$ cat src/rtl/spi_reg_pkg.sv
// Shared constants and FSM state type for the SPI register bridge.
package spi_reg_pkg;

    localparam int unsigned CMD_W               = 8;
    localparam int unsigned RW_BIT              = 7;
    localparam int unsigned ADDR_W              = 7;

    localparam int unsigned REG_STATUS          = 0;
    localparam int unsigned REG_LED             = 1;
    localparam int unsigned STATUS_BAD_ADDR_BIT = 0;
    localparam int unsigned STATUS_BTN_LSB      = 8;

    typedef enum logic [1:0] {
        IDLE,
        CMD,
        DATA
    } state_t;

endpackage

$ cat src/rtl/spi_reg_bridge_button_debounce.sv
// Per-button synchroniser and stability-counter debouncer; reports pressed as 1.
module button_debounce #(
    parameter int unsigned DEBOUNCE_CYCLES = 500000,
    parameter int unsigned BTN_ACTIVE_LOW  = 1
) (
    input  logic CLK_50,
    input  logic rst,
    input  logic btn_raw,
    output logic btn_pressed
);

    localparam int unsigned CNT_W    = $clog2(DEBOUNCE_CYCLES + 1);
    localparam logic        RELEASED = (BTN_ACTIVE_LOW != 0);

    logic [1:0]       sync;
    logic             level;
    logic [CNT_W-1:0] cnt;

    // Count consecutive cycles the synchronised pin differs from the accepted level.
    always_ff @(posedge CLK_50) begin
        if (rst) begin
            sync  <= {2{RELEASED}};
            level <= RELEASED;
            cnt   <= '0;
        end else begin
            sync <= {sync[0], btn_raw};
            if (sync[1] == level) begin
                cnt <= '0;
            end else if (cnt == CNT_W'(DEBOUNCE_CYCLES - 1)) begin
                level <= sync[1];
                cnt   <= '0;
            end else begin
                cnt <= cnt + CNT_W'(1);
            end
        end
    end

    assign btn_pressed = level ^ RELEASED;

endmodule

$ cat src/rtl/spi_reg_bridge.sv
// SPI mode-0 slave mapping command/data frames onto a small register bank
// with LED output, debounced button status and a sticky bad-address flag.
module spi_reg_bridge
    import spi_reg_pkg::*;
#(
    parameter int unsigned DATA_W          = 16,
    parameter int unsigned N_REGS          = 8,
    parameter int unsigned N_LEDS          = 4,
    parameter int unsigned N_BUTTONS       = 2,
    parameter int unsigned DEBOUNCE_CYCLES = 500000,
    parameter int unsigned BTN_ACTIVE_LOW  = 1
) (
    input  logic                 CLK_50,
    input  logic                 rst,
    input  logic                 CS,
    input  logic                 SPI_CLK,
    input  logic                 SPI_incoming,
    output logic                 SPI_outgoing,
    input  logic [N_BUTTONS-1:0] Button,
    output logic [N_LEDS-1:0]    led,
    output logic                 wr_strobe,
    output logic [ADDR_W-1:0]    wr_addr
);

    localparam int unsigned CNT_W = $clog2(DATA_W + 1);
    localparam int unsigned IDX_W = $clog2(N_REGS);
    localparam int unsigned AW1   = ADDR_W + 1;

    logic [1:0]        cs_sync, sck_sync, mosi_sync;
    logic              cs_prev, sck_prev;
    logic              cs_s, sck_s, mosi_s;
    logic              cs_fall, sck_rise, sck_fall;

    state_t            state, state_n;
    logic              cmd_done_c, frame_done_c;
    logic [CNT_W-1:0]  bit_cnt;
    logic [CMD_W-2:0]  cmd_sh;
    logic [DATA_W-2:0] data_sh;
    logic [CMD_W-1:0]  cmd;
    logic [CMD_W-1:0]  cmd_in_c;
    logic [DATA_W-1:0] data_in_c;
    logic [ADDR_W-1:0] rd_addr_c, cmd_addr_c;
    logic [DATA_W-1:0] shift_out;
    logic [DATA_W-1:0] status_c, rd_data_c;
    logic [DATA_W-1:0] regs [N_REGS];
    logic              bad_addr;
    logic              wr_ok_c;
    logic [N_BUTTONS-1:0] btn_db;

    function automatic logic addr_valid(input logic [ADDR_W-1:0] a);
        return AW1'(a) < AW1'(N_REGS);
    endfunction

    // Synchronisers; CS resets to "asserted" so a frame already in flight at
    // reset release never produces a falling edge until CS cycles high.
    always_ff @(posedge CLK_50) begin
        if (rst) begin
            cs_sync   <= '0;
            sck_sync  <= '0;
            mosi_sync <= '0;
            cs_prev   <= 1'b0;
            sck_prev  <= 1'b0;
        end else begin
            cs_sync   <= {cs_sync[0], CS};
            sck_sync  <= {sck_sync[0], SPI_CLK};
            mosi_sync <= {mosi_sync[0], SPI_incoming};
            cs_prev   <= cs_sync[1];
            sck_prev  <= sck_sync[1];
        end
    end

    assign cs_s     = cs_sync[1];
    assign sck_s    = sck_sync[1];
    assign mosi_s   = mosi_sync[1];
    assign cs_fall  = cs_prev & ~cs_s;
    assign sck_rise = sck_s & ~sck_prev;
    assign sck_fall = ~sck_s & sck_prev;

    assign cmd_in_c   = {cmd_sh, mosi_s};
    assign data_in_c  = {data_sh, mosi_s};
    assign rd_addr_c  = cmd_in_c[ADDR_W-1:0];
    assign cmd_addr_c = cmd[ADDR_W-1:0];

    always_ff @(posedge CLK_50) begin
        if (rst) state <= IDLE;
        else     state <= state_n;
    end

    always_comb begin
        state_n      = state;
        cmd_done_c   = 1'b0;
        frame_done_c = 1'b0;
        case (state)
            IDLE: begin
                if (cs_fall) state_n = CMD;
            end
            CMD: begin
                if (cs_s) begin
                    state_n = IDLE;
                end else if (sck_rise && bit_cnt == CNT_W'(CMD_W - 1)) begin
                    state_n    = DATA;
                    cmd_done_c = 1'b1;
                end
            end
            DATA: begin
                if (cs_s) begin
                    state_n = IDLE;
                end else if (sck_rise && bit_cnt == CNT_W'(DATA_W - 1)) begin
                    state_n      = CMD;
                    frame_done_c = 1'b1;
                end
            end
            default: state_n = IDLE;
        endcase
    end

    always_comb begin
        status_c = '0;
        status_c[STATUS_BAD_ADDR_BIT] = bad_addr;
        status_c[STATUS_BTN_LSB +: N_BUTTONS] = btn_db;
    end

    always_comb begin
        rd_data_c = '0;
        if (addr_valid(rd_addr_c)) begin
            if (rd_addr_c == ADDR_W'(REG_STATUS)) rd_data_c = status_c;
            else                                  rd_data_c = regs[IDX_W'(rd_addr_c)];
        end
    end

    // Bit shifting, command latch and read-data preload.
    always_ff @(posedge CLK_50) begin
        if (rst) begin
            bit_cnt   <= '0;
            cmd_sh    <= '0;
            data_sh   <= '0;
            cmd       <= '0;
            shift_out <= '0;
        end else begin
            if (state == IDLE) begin
                bit_cnt <= '0;
            end else if (sck_rise) begin
                if (cmd_done_c || frame_done_c) bit_cnt <= '0;
                else                            bit_cnt <= bit_cnt + CNT_W'(1);
                if (state == CMD) cmd_sh  <= cmd_in_c[CMD_W-2:0];
                else              data_sh <= data_in_c[DATA_W-2:0];
            end

            if (cmd_done_c) begin
                cmd       <= cmd_in_c;
                shift_out <= cmd_in_c[RW_BIT] ? '0 : rd_data_c;
            end else if (state == DATA && sck_fall) begin
                shift_out <= {shift_out[DATA_W-2:0], 1'b0};
            end
        end
    end

    // MISO moves only on SCK fall, and is forced low whenever no frame is active.
    always_ff @(posedge CLK_50) begin
        if (rst) begin
            SPI_outgoing <= 1'b0;
        end else if (cs_s || state == IDLE) begin
            SPI_outgoing <= 1'b0;
        end else if (sck_fall) begin
            SPI_outgoing <= (state == DATA) ? shift_out[DATA_W-1] : 1'b0;
        end
    end

    assign wr_ok_c = cmd[RW_BIT] && addr_valid(cmd_addr_c)
                     && (cmd_addr_c != ADDR_W'(REG_STATUS));

    always_ff @(posedge CLK_50) begin
        if (rst) begin
            for (int unsigned i = 0; i < N_REGS; i++) regs[i] <= '0;
            wr_strobe <= 1'b0;
            wr_addr   <= '0;
            bad_addr  <= 1'b0;
        end else begin
            wr_strobe <= 1'b0;
            if (frame_done_c) begin
                if (wr_ok_c) begin
                    regs[IDX_W'(cmd_addr_c)] <= data_in_c;
                    wr_strobe                <= 1'b1;
                    wr_addr                  <= cmd_addr_c;
                end
                if (!cmd[RW_BIT] && cmd_addr_c == ADDR_W'(REG_STATUS)) bad_addr <= 1'b0;
                if (!addr_valid(cmd_addr_c))                           bad_addr <= 1'b1;
            end
        end
    end

    assign led = regs[IDX_W'(REG_LED)][N_LEDS-1:0];

    for (genvar g = 0; g < N_BUTTONS; g++) begin : g_btn
        button_debounce #(
            .DEBOUNCE_CYCLES (DEBOUNCE_CYCLES),
            .BTN_ACTIVE_LOW  (BTN_ACTIVE_LOW)
        ) u_debounce (
            .CLK_50      (CLK_50),
            .rst         (rst),
            .btn_raw     (Button[g]),
            .btn_pressed (btn_db[g])
        );
    end

endmodule

$ cat config.mk
export PLATFORM = asap7
export DESIGN_NAME = spi_reg_bridge
export DESIGN_NICKNAME = d
export VERILOG_FILES = /design/src/rtl/spi_reg_pkg.sv /design/src/rtl/spi_reg_bridge_button_debounce.sv /design/src/rtl/spi_reg_bridge.sv
export SDC_FILE = /design/constraint.sdc
export NUM_CORES = 1
export LEC_CHECK = 0
export ABC_AREA = 1
export BUFFER_PORTS_ARGS = -buffer_cell BUFx3_ASAP7_75t_R
export CORE_MARGIN = 2
export CORE_UTILIZATION = 30
export CORNER = WC
export CTS_BUF_LIST = BUFx4_ASAP7_75t_R
export DETAILED_ROUTE_END_ITERATION = 10
export PLACE_DENSITY = 0.48
export SYNTH_ARGS = -nofsm -noshare
export SYNTH_HDL_FRONTEND = slang
export SYNTH_HIERARCHICAL = 1
export SYNTH_MINIMUM_KEEP_SIZE = 0
export SYNTH_SLANG_ARGS = --single-unit
export TNS_END_PERCENT = 100
$ cat constraint.sdc
# times in ps, capacitances in fF
create_clock -name CLK_50 -period 433 [get_ports CLK_50]
set_input_delay 86.6 -clock CLK_50 [delete_from_list [all_inputs] [get_ports CLK_50]]
set_output_delay 86.6 -clock CLK_50 [all_outputs]
set_load 2 [all_outputs]
==> impl_results.rst, run 1 <==
.. list-table::
   :header-rows: 1

   * - Metric
     - Value
   * - Clk Tree Root Cell
     - BUFx4
   * - Xor-xnor portion of the synthesized cell area
     - 1.63%
   * - Leak Pwr
     - 2680 nW
   * - Total M3 wirelength after detailed routing
     - 1790 µm
   * - Actual slew at the worst max-slew pin
     - 188 ps
   * - Clock net sink count
     - 227
   * - Number of buffers created by CTS
     - 45
   * - Arrival time at the worst endpoint
     - 557 ps
   * - Most instantiated cells after synthesis
     - NAND2x1, DFFHQNx1, INVx1, NAND3x1, NAND2x2
   * - Total design power
     - 0.963 mW
   * - CTS tree
     - done
   * - Clock-pin slew on the worst setup and hold paths
     - 26 ps
   * - Count leader, synth
     - NAND2x1
   * - Area of the mapped netlist
     - 197 µm²
   * - Layout fillers
     - 3122
   * - Post-route cell area
     - 214 µm²
   * - Number of antenna diodes
     - 0
   * - Final net count
     - 1591
   * - Starting density of the core
     - 30.4%
   * - Relative area change from synthesis to final layout
     - 8.72%
   * - Via density per instance
     - 6.27
   * - Vias in the first global route
     - 10940
   * - All-Layer GR Usage
     - 5.32%
   * - Netlist cell types
     - 34
   * - Result of the run
     - complete, no violations
   * - Portion of the post-synthesis area used by sequential elements
     - 33.6%
   * - Max Root-Sink Buffers
     - 3
   * - Die Ht
     - 29.6 µm
   * - Proportion of layout cells with a drive suffix above 1
     - 31.8%
   * - M2 layer wirelength in the final routing
     - 1720 µm
   * - Largest family of logic cells by synthesized area
     - simple AND/OR/NAND/NOR gates
   * - Fin. Hold Viols
     - 0
   * - Class of the tightest hold or removal check
     - input pin to flop
   * - Max-Slew Margin vs Limit
     - 41.3%
   * - Top cells by area in the synthesized netlist
     - DFFHQNx1, NAND3x1, NAND2x1
   * - Detailed Route Iter0 Violations
     - 182
   * - Wire length of the first global-routing pass
     - 5920 µm
   * - Count of nets left with antenna violations after detail routing
     - 0
   * - Post-route fraction of the period consumed by the critical path
     - 97.4%
   * - Final routed wirelength across all metal layers
     - 3780 µm
   * - Area share of the largest cell type after synthesis
     - 33.6%
   * - Post-synthesis cell type with the largest combined area
     - DFFHQNx1
   * - Power density over the cells
     - 4490 nW/µm²
   * - Final critical path time including I/O delays and setup
     - 422 ps
   * - Primary FF master, synth
     - DFFHQNx1
   * - Flip-flop and latch count after synthesis
     - 227
   * - Fraction of the mapped netlist area in simple logic gates
     - 39.2%
   * - Die area
     - 878 µm²
   * - CP Data Required Time
     - 568 ps
   * - Top Metal Used
     - M5
   * - Adder-cell share of the synthesized area
     - 0%
   * - Clock insertion delay at the later pin of the skew report
     - 148 ps
   * - Register area
     - 66.2 µm²
   * - Core area
     - 648 µm²
   * - Mean area per synthesized cell
     - 0.131 µm²
   * - Area of the multi-input gates
     - 110 µm²
   * - Number of remaining DRC errors
     - 0
   * - Worst Skew
     - 13.8 ps
   * - Leftover overflow at the end of global routing
     - 0
   * - Fin util
     - 33.1%
   * - Std cell rows
     - 94
   * - Crit path max fanout
     - 8
   * - Final count of negative-setup-slack endpoints
     - 0
   * - Critical Setup Path Class
     - flop to flop
   * - Max-cap violations
     - 0
   * - Critical path capture point type
     - flop
   * - Complex-gate fraction of the synthesized area
     - 14.3%
   * - Synthesized net count
     - 1514
   * - Per-cell routed wire length
     - 2.04 µm
   * - Share of flip-flops with an asynchronous set or reset
     - 0%
   * - Post-DP HPWL
     - 2690 µm
   * - Synth warnings
     - 34
   * - Routed via count
     - 11582
   * - GP Congestion
     - 0.541
   * - Maximum frequency from static timing analysis
     - 2.37 GHz
   * - Pin count of the biggest net entering global routing
     - 51
   * - CP Launch Type
     - flop
   * - Number of pins with negative max-slew slack in the final report
     - 0
   * - Number of instances in the synthesized netlist
     - 1507
   * - Maximum level of the CTS H-tree
     - 2
   * - Buffers added on ports
     - 19
   * - DR WL M4
     - 166 µm
   * - Maximum resistive drop on vdd
     - 1.39 mV
   * - Number of placed I/O pins
     - 20
   * - Setup repair after global routing missed its margin
     - yes
   * - Dpl cell area
     - 205 µm²
   * - Die W
     - 29.6 µm
   * - Number of search-and-repair iterations in the first detailed-routing pass
     - 4
flip-flops by register name, summed over array words and instances, names as in the netlist, 2 cells and up:
signal                  flops
bit_cnt                     5
cmd                         8
cmd_sh                      7
cs_sync                     2
data_sh                    15
g_btn.u_debounce/cnt       38
g_btn.u_debounce/level      2
g_btn.u_debounce/sync       4
mosi_sync                   2
regs                      112
sck_sync                    2
shift_out                  16
state                       2
wr_addr                     7
cells in the final DEF, fill, tap and decap left out, drive strengths merged:
cell and count:
OA21 29, AO22 1, OA211 23, NOR2 119
AOI21 85, AND2 49, NOR3 6, AO31 1
AO21 28, NAND2 334, XNOR2 2, AND3 27
OAI21 74, XOR2 18, OR3 3, AND4 5
NAND3 134, AOI211 7, INV 231, OR2 4
DFFHQN 227, BUF 203
repair_timing:
item,CTS,global route
pin swaps,0,9
endpoints found under the setup margin,11,102
setup buffers,0,2
hold buffers,15,2
hold endpoints to repair,9,2
gates resized for setup,3,18
power breakdown:
group | internal [mW] | leakage (nW) | switching, mW
logic | 0.0234 | 1990 | 0.0391
clock network | 0.215 | 115 | 0.186
registers | 0.494 | 576 | 0.00364
through the flow:
stage	cells	hold slack [ps]	TNS [ps]	setup slack, ps
after global placement	1754	71.0	0	8.91
final	1846	20.0	0	11.2
after detailed placement	1754	69.4	0	5.62
after global routing	1846	0.998	-169	-8.21
after CTS	1842	5.48	0	3.51
after floorplan	1507	67.3	-2280	-41.1
critical path: stages, from the launching register on:
cell      delay, ps
DFFHQNx1         94
NOR2x2           30
NAND2x2          28
NOR2x2           22
NAND2x2          29
BUFx3            40
NOR3x1           21
BUFx6f           40
BUFx3            50
NAND3x1          30
NAND2x1          18
area by class of cell:
cell class / instances / area share [%]
tap: 236 / 3.21
clock buffer: 66 / 3.14
inverter: 224 / 4.82
multi-input combinational: 949 / 51.3
sequential: 227 / 30.9
timing repair buffer: 137 / 6.42
clock inverter: 7 / 0.218
logic make-up (layout without fill, tap and decap cells):
kind of cell              count (synthesis)  in the layout
xor gates and xnor gates                 20             20
and+or+nand+nor                         681            681
AOI/OAI and AO/OA                       248            248
DFF                                     227            227
buffers and inverters                   331            434
layer usage:
metal	up-vias	track usage, %
M7	-	0
M6	0	0
M5	0	1.17
M4	79	1.38
M3	226	10.4
M2	6452	13.0
M1	4825	-
final timing paths:
kind / from / to / slack (ps) / depth (start not counted)
setup reg to reg: bit_cnt[1] / regs[6][2] / 11 / 10
hold reg to reg: g_btn[0].u_debounce/sync[0] / g_btn[0].u_debounce/sync[1] / 68 / 1
setup / recovery: bit_cnt[1] / regs[6][2] / 11 / 10
hold / removal: SPI_CLK / sck_sync[0] / 20 / 4
(Power assumes the default switching activity.)
==> run 2, diff against run 1 <==
Clock period 433 ps to 367 ps, I/O delays scaled along.
==> run 2 against run 1 <==
Compared with the run above:
- the flow now finishes with violations (negative setup slack)
- power up 20%
- sequential cell count unchanged
- maximum frequency up 0.23%
- clock power up 20%
- count of clock-buffer cells in the layout up 1
- cell count up 6.1%
==> impl_results.rst, run 2 (synthesized netlist as in run 1, its figures left out) <==
.. list-table::
   :header-rows: 1

   * - Metric
     - Value
   * - Per-cell routed wire length
     - 2.05 µm (was 2.04 µm)
   * - Number of search-and-repair iterations in the first detailed-routing pass
     - 4 (unchanged)
   * - Register bank with the most flops
     - regs (unchanged)
   * - Final routed wirelength across all metal layers
     - 4010 µm (was 3780 µm)
   * - Routed via count
     - 12125 (was 11582)
   * - Final net count
     - 1701 (was 1591)
   * - Core area
     - 648 µm² (unchanged)
   * - Starting density of the core
     - 30.4% (unchanged)
   * - Layout fillers
     - 3190 (was 3122)
   * - CP top delay family
     - simple AND/OR/NAND/NOR gates (unchanged)
   * - Most frequent cells in the layout
     - DFFHQNx1, INVx1, NAND2x1 (was DFFHQNx1, NAND2x1, INVx1)
   * - GP Congestion
     - 0.539 (was 0.541)
   * - Leak Pwr
     - 3200 nW (was 2680 nW)
   * - Number of buffers created by CTS
     - 45 (unchanged)
   * - Most frequent CP cell
     - NOR2x2
   * - Buffers added on ports
     - 19 (unchanged)
   * - Actual slew at the worst max-slew pin
     - 156 ps (was 188 ps)
   * - Power density over the cells
     - 4990 nW/µm² (was 4490 nW/µm²)
   * - Clock-pin slew on the worst setup and hold paths
     - 24 ps (was 26 ps)
   * - Critical Setup Path Class
     - flop to flop (unchanged)
   * - Leftover overflow at the end of global routing
     - 0 (unchanged)
   * - Max Root-Sink Buffers
     - 3 (unchanged)
   * - Relative area change from synthesis to final layout
     - 17.2% (was 8.72%)
   * - Dpl cell area
     - 210 µm² (was 205 µm²)
   * - CTS tree
     - done (unchanged)
   * - Clock insertion delay at the later pin of the skew report
     - 148 ps (about the same)
   * - Wire length of the first global-routing pass
     - 6250 µm (was 5920 µm)
   * - Via density per instance
     - 6.19 (was 6.27)
   * - Worst path cell trace
     - NOR2x2 -> NAND2x2 -> NOR2x2 -> NAND2x2 -> NOR2x2 -> AOI21x1 -> BUFx6f -> NAND2x1 -> NAND2x1 (was NOR2x2 -> NAND2x2 -> NOR2x2 -> NAND2x2 -> BUFx3 -> NOR3x1 -> BUFx6f -> BUFx3 -> NAND3x1 -> NAND2x1)
   * - Post-route fraction of the period consumed by the critical path
     - 115% (was 97.4%)
   * - Number of placed I/O pins
     - 20 (unchanged)
   * - Worst Skew
     - 14.1 ps (was 13.8 ps)
   * - Setup repair after global routing missed its margin
     - yes (unchanged)
   * - Post-DP HPWL
     - 2760 µm (was 2690 µm)
   * - Std cell rows
     - 94 (unchanged)
   * - CP Launch Type
     - flop (unchanged)
   * - Class of the tightest hold or removal check
     - input pin to flop (unchanged)
   * - Longest individual stage delay on the worst path
     - 95 ps (was 94 ps)
   * - Number of flip-flops under the largest register name
     - 112 (unchanged)
   * - CP Data Required Time
     - 490 ps (was 568 ps)
   * - Arrival time at the worst endpoint
     - 543 ps (was 557 ps)
   * - Result of the run
     - finished with violations (was complete, no violations)
   * - Number of pins with negative max-slew slack in the final report
     - 0 (unchanged)
   * - Detailed Route Iter0 Violations
     - 103 (was 182)
   * - Leading cell type in the layout, fill and taps excluded
     - DFFHQNx1 (unchanged)
   * - Crit path max fanout
     - 9 (was 8)
   * - Slowest cell on the critical path
     - DFFHQNx1 (unchanged)
   * - Number of remaining DRC errors
     - 0 (unchanged)
   * - Max-cap violations
     - 0 (unchanged)
   * - Worst Path Buf+Inv
     - 1 (was 3)
   * - Die Ht
     - 29.6 µm (unchanged)
   * - Critical path capture point type
     - flop (unchanged)
   * - Die area
     - 878 µm² (unchanged)
   * - Count of nets left with antenna violations after detail routing
     - 0 (unchanged)
   * - Maximum frequency from static timing analysis
     - 2.38 GHz (was 2.37 GHz)
   * - Proportion of layout cells with a drive suffix above 1
     - 39.1% (was 31.8%)
   * - All-Layer GR Usage
     - 5.62% (was 5.32%)
   * - Maximum resistive drop on vdd
     - 1.89 mV (was 1.39 mV)
   * - Clk Tree Root Cell
     - BUFx4 (unchanged)
   * - Pin count of the biggest net entering global routing
     - 51 (unchanged)
   * - Maximum level of the CTS H-tree
     - 2 (unchanged)
   * - Final count of negative-setup-slack endpoints
     - 168 (was 0)
   * - Total design power
     - 1.15 mW (was 0.963 mW)
   * - Clock net sink count
     - 227 (unchanged)
   * - Post-route cell area
     - 231 µm² (was 214 µm²)
   * - Fin. Hold Viols
     - 0 (unchanged)
   * - Violated checks
     - negative setup slack
   * - Max-Slew Margin vs Limit
     - 51.3% (was 41.3%)
   * - Post-route setup slack
     - -53.9 ps (was 11.2 ps)
   * - Final critical path time including I/O delays and setup
     - 421 ps (was 422 ps)
   * - Die W
     - 29.6 µm (unchanged)
   * - Vias in the first global route
     - 11482 (was 10940)
   * - Number of antenna diodes
     - 0 (unchanged)
   * - Leading registers by flop count
     - regs: 112 flops, g_btn.u_debounce/cnt: 38 flops, shift_out: 16 flops (unchanged)
## run 2: area by class of cell
class	instances	area [µm²]	area share [%]
multi-input combinational	949	113	49.0
clock buffer	67	6.84	2.96
clock inverter	9	0.569	0.246
sequential	227	66.2	28.7
tap	236	6.88	2.98
timing repair buffer	247	26.8	11.6
inverter	224	10.5	4.54
## run 2: repair_timing
item	in CTS	in global routing
endpoints found under the setup margin	168	193
gates resized for setup	100	47
hold endpoints to repair	9	0
hold buffers	17	0
pin swaps	84	55
setup buffers	15	31
gates cloned	9	2
## run 2: worst reg2reg max path: stages, from the launching register on
cell and delay [ps]:
DFFHQNx1 95, NOR2x2 29, NAND2x2 25, NOR2x2 22, NAND2x2 30, NOR2x2 41, AOI21x1 49, BUFx6f 58
NAND2x1 27, NAND2x1 21
## run 2: final timing paths
| check | startpoint | slack, ps | depth (start not counted) | endpoint |
|---|---|---|---|---|
| setup / recovery | bit_cnt[1] | -54 | 9 | regs[5][4] |
| hold reg to reg | g_btn[0].u_debounce/sync[0] | 65 | 1 | g_btn[0].u_debounce/sync[1] |
| setup reg to reg | bit_cnt[1] | -54 | 9 | regs[5][4] |
| hold / removal | Button[0] | 20 | 4 | g_btn[0].u_debounce/sync[0] |
## run 2: metrics by stage
step	std cells	hold slack [ps]	utilization (%)	setup slack, ps	setup TNS, ps
after floorplan	1507	67.3	-	-106	-10899
after global placement	1811	67.7	32.5	-51.7	-4909
after detailed placement	1811	68.2	32.5	-55.4	-5212
after CTS	1927	9.64	34.9	-60.3	-6035
after global routing	1959	4.51	35.7	-75.5	-8987
final	1959	20.1	35.7	-53.9	-5810
## run 2: power by group
part	internal (mW)	switching, mW
Clock	0.258	0.224
Combinational	0.0327	0.0508
Sequential	0.582	0.00347
## run 2: metal layers
metal | routed length [µm] | vias up | part of all wire, % | global-route usage (%)
M7 | 0 | - | 0 | 0
M6 | 0 | 0 | 0 | 0
M5 | 94 | 0 | 2.3 | 1.05
M4 | 168 | 83 | 4.2 | 1.41
M3 | 1950 | 235 | 49 | 11.3
M2 | 1800 | 6767 | 45 | 13.5
M1 | - | 5040 | - | -
==> run 3, diff against run 2 <==
Settings changed: RECOVER_POWER set to 50, SYNTH_HIERARCHICAL 1 to not set, SYNTH_MINIMUM_KEEP_SIZE 0 to not set.
==> run 3 against run 2 <==
Compared with the run above:
- the flow still finishes with violations (negative setup slack)
- global-route usage down 0.10 points
- via count down 12%
- wire length down 14%
- die area down 13%
- combinational power down 41%
- first-iteration DRC count up 37%
- synthesized area down 15%
- count of clock-buffer cells in the layout down 4
- largest cell class unchanged
==> impl_results.rst, run 3 <==
.. list-table::
   :header-rows: 1

   * - Metric
     - Value
   * - Setup repair after global routing missed its margin
     - yes (unchanged)
   * - Actual slew at the worst max-slew pin
     - 254 ps (was 156 ps)
   * - Area share of the largest cell type after synthesis
     - 39.4% (was 33.6%)
   * - Wire length of the first global-routing pass
     - 5390 µm (was 6250 µm)
   * - Critical path capture point type
     - flop (unchanged)
   * - Arrival time at the worst endpoint
     - 533 ps (was 543 ps)
   * - GP Congestion
     - 0.542 (was 0.539)
   * - Register bank with the most flops
     - regs (unchanged)
   * - Number of pins with negative max-slew slack in the final report
     - 0 (unchanged)
   * - Flip-flop and latch count after synthesis
     - 227 (unchanged)
   * - Post-route fraction of the period consumed by the critical path
     - 114% (was 115%)
   * - CP Data Required Time
     - 480 ps (was 490 ps)
   * - Most instantiated cells after synthesis
     - DFFHQNx1, INVx1, OAI21x1, NAND2x1, BUFx2 (was NAND2x1, DFFHQNx1, INVx1, NAND3x1, NAND2x2)
   * - Buffers added on ports
     - 19 (unchanged)
   * - Final critical path time including I/O delays and setup
     - 420 ps (was 421 ps)
   * - Leftover overflow at the end of global routing
     - 0 (unchanged)
   * - Starting density of the core
     - 30.3% (was 30.4%)
   * - Clock net sink count
     - 227 (unchanged)
   * - CTS tree
     - done (unchanged)
   * - Clock-pin slew on the worst setup and hold paths
     - 28 ps (was 24 ps)
   * - Count of nets left with antenna violations after detail routing
     - 0 (unchanged)
   * - Share of flip-flops with an asynchronous set or reset
     - 0% (unchanged)
   * - Critical Setup Path Class
     - flop to flop (unchanged)
   * - Post-route setup slack
     - -52.7 ps (was -53.9 ps)
   * - Vias in the first global route
     - 10175 (was 11482)
   * - Total design power
     - 1.09 mW (was 1.15 mW)
   * - Number of instances in the synthesized netlist
     - 1328 (was 1507)
   * - Number of placed instances with taps included
     - 1558 (was 1811)
   * - Number of flip-flops under the largest register name
     - 112 (unchanged)
   * - Worst slack after detailed placement
     - -73.5 ps (was -55.4 ps)
   * - Relative area change from synthesis to final layout
     - 16.0% (was 17.2%)
   * - Hold path start
     - rst (was Button[0])
   * - Die Ht
     - 27.7 µm (was 29.6 µm)
   * - Worst Skew
     - 11.8 ps (was 14.1 ps)
   * - Number of search-and-repair iterations in the first detailed-routing pass
     - 4 (unchanged)
   * - Number of remaining DRC errors
     - 0 (unchanged)
   * - CP Launch Type
     - flop (unchanged)
   * - Final count of negative-setup-slack endpoints
     - 159 (was 168)
   * - Pin count of the biggest net entering global routing
     - 34 (was 51)
   * - Adder-cell share of the synthesized area
     - 0% (unchanged)
   * - Fraction of the mapped netlist area in simple logic gates
     - 24.1% (was 39.2%)
   * - Proportion of layout cells with a drive suffix above 1
     - 37.7% (was 39.1%)
   * - Max-Slew Margin vs Limit
     - 20.5% (was 51.3%)
   * - Most frequent CP cell
     - NOR2x2 (unchanged)
   * - Post-route cell area
     - 195 µm² (was 231 µm²)
   * - Non-filler cells, final
     - 1687 (was 1959)
   * - Leak Pwr
     - 2830 nW (was 3200 nW)
   * - Leading registers by flop count
     - regs: 112 flops, g_btn.u_debounce.cnt: 38 flops, shift_out: 16 flops (was regs: 112 flops, g_btn.u_debounce/cnt: 38 flops, shift_out: 16 flops)
   * - Worst hold margin
     - 27.9 ps (was 20.1 ps)
   * - Clk Tree Root Cell
     - BUFx4 (unchanged)
   * - Final net count
     - 1493 (was 1701)
   * - Number of buffers created by CTS
     - 44 (was 45)
   * - All-Layer GR Usage
     - 5.51% (was 5.62%)
   * - Netlist cell types
     - 31 (was 34)
   * - Maximum level of the CTS H-tree
     - 2 (unchanged)
   * - Largest family of logic cells by synthesized area
     - compound AO/OA/AOI/OAI gates (was simple AND/OR/NAND/NOR gates)
   * - Leading cell type in the layout, fill and taps excluded
     - DFFHQNx1 (unchanged)
   * - Die area
     - 765 µm² (was 878 µm²)
   * - Per-cell routed wire length
     - 2.04 µm (was 2.05 µm)
   * - Detailed Route Iter0 Violations
     - 141 (was 103)
   * - Clock insertion delay at the later pin of the skew report
     - 144 ps (was 148 ps)
   * - Violated checks
     - negative setup slack (unchanged)
   * - Power density over the cells
     - 5600 nW/µm² (was 4990 nW/µm²)
   * - Maximum frequency from static timing analysis
     - 2.38 GHz (about the same)
   * - Post-DP HPWL
     - 2420 µm (was 2760 µm)
   * - Routed via count
     - 10676 (was 12125)
   * - Slowest cell on the critical path
     - DFFHQNx1 (unchanged)
   * - Count leader, synth
     - DFFHQNx1 (was NAND2x1)
   * - Max Root-Sink Buffers
     - 3 (unchanged)
   * - Synth warnings
     - 1 (was 34)
   * - Area of the mapped netlist
     - 168 µm² (was 197 µm²)
   * - Number of placed I/O pins
     - 20 (unchanged)
   * - Worst path cell trace
     - INVx3 -> NOR2x2 -> NAND2x2 -> NOR2x2 -> NAND2x2 -> NOR2x2 -> AOI21x1 -> BUFx10 -> NAND2x1 -> OAI21x1 (was NOR2x2 -> NAND2x2 -> NOR2x2 -> NAND2x2 -> NOR2x2 -> AOI21x1 -> BUFx6f -> NAND2x1 -> NAND2x1)
   * - Synthesized net count
     - 1335 (was 1514)
   * - Result of the run
     - finished with violations (unchanged)
   * - Xor-xnor portion of the synthesized cell area
     - 0.668% (was 1.63%)
   * - Class of the tightest hold or removal check
     - input pin to flop (unchanged)
   * - Maximum resistive drop on vdd
     - 1.72 mV (was 1.89 mV)
   * - Reg-to-reg critical path startpoint
     - sck_prev (was bit_cnt[1])
   * - Layout fillers
     - 2668 (was 3190)
   * - Longest individual stage delay on the worst path
     - 93 ps (was 95 ps)
   * - Number of antenna diodes
     - 0 (unchanged)
   * - Via density per instance
     - 6.33 (was 6.19)
   * - Crit path max fanout
     - 11 (was 9)
   * - Fin. Hold Viols
     - 0 (unchanged)
   * - Dpl cell area
     - 179 µm² (was 210 µm²)
   * - Mean area per synthesized cell
     - 0.126 µm² (was 0.131 µm²)
   * - Portion of the post-synthesis area used by sequential elements
     - 39.4% (was 33.6%)
   * - Complex-gate fraction of the synthesized area
     - 24.2% (was 14.3%)
   * - Most frequent cells in the layout
     - DFFHQNx1, INVx1, OAI21x1 (was DFFHQNx1, INVx1, NAND2x1)
   * - Die W
     - 27.7 µm (was 29.6 µm)
   * - Start point of the critical path
     - sck_prev (was bit_cnt[1])
   * - Core area
     - 554 µm² (was 648 µm²)
   * - Fin util
     - 35.1% (was 35.7%)
   * - Post-synthesis cell type with the largest combined area
     - DFFHQNx1 (unchanged)
   * - Top cells by area in the synthesized netlist
     - DFFHQNx1, OAI21x1, NAND2x2 (was DFFHQNx1, NAND3x1, NAND2x1)
   * - Final sum of negative setup slack
     - -5971 ps (was -5810 ps)
   * - Primary FF master, synth
     - DFFHQNx1 (unchanged)
   * - Final routed wirelength across all metal layers
     - 3440 µm (was 4010 µm)
   * - Std cell rows
     - 87 (was 94)
   * - Max-cap violations
     - 0 (unchanged)
==> run 3: cell types whose count changed in the layout (fill, tap and decap cells not counted), sizes merged, moves of 28 or more <==
cell   delta
BUF      -29
AO21     +32
OAI21    +82
NOR2     -62
NAND3   -127
AOI21    -28
NAND2   -125
==> run 3: per-layer routing <==
layer	up-vias	GRT usage, %	wire (µm)
M5	0	1.55	99
M6	0	0	0
M2	5829	13.3	1570
M7	-	0	0
M4	91	1.07	141
M3	267	10.8	1630
M1	4489	-	-
==> run 3: power breakdown <==
part / internal (mW) / leakage (nW) / switching, mW
clock: 0.243 / 111 / 0.217
sequential: 0.578 / 576 / 0.00115
combinational: 0.0194 / 2140 / 0.0294
total: 0.841 / 2830 / 0.248
==> run 3: cells by family after synthesis <==
family          after synthesis
simple gates                394
compound gates              365
buf+inv                     335
flops                       227
xor+xnor                      7
==> run 3: timing repair <==
item	in CTS	in global routing
endpoints found under the setup margin	163	196
cloned	6	0
setup buffers	18	18
hold buffers	14	3
pin swaps	20	21
gates resized for setup	85	33
endpoints found under the hold margin	8	3
==> run 3: layout make-up <==
class	count	area, µm²	area share [%]
timing repair buffer	222	22.2	11.4
inverter	224	10.1	5.19
multi-input combinational	767	84.1	43.2
clock buffer	63	6.43	3.30
sequential	227	66.2	34.0
tap	174	5.07	2.60
clock inverter	10	0.598	0.307
==> run 3: worst paths after layout <==
path / cells past startpoint / slack (ps) / end
max: 10 / -53 / regs[5][0]
min: 4 / 28 / cs_prev
max reg2reg: 10 / -53 / regs[5][0]
min reg2reg: 1 / 58 / sck_sync[1]
==> run 3: worst max-delay path, delay by kind of cell (launching register included) <==
| kind | cells | cell delay (ps) |
|---|---|---|
| AO/OA/AOI/OAI | 2 | 49 |
| AND/OR/NAND/NOR | 6 | 161 |
| buffers and inverters | 2 | 75 |
| flip-flops | 1 | 93 |
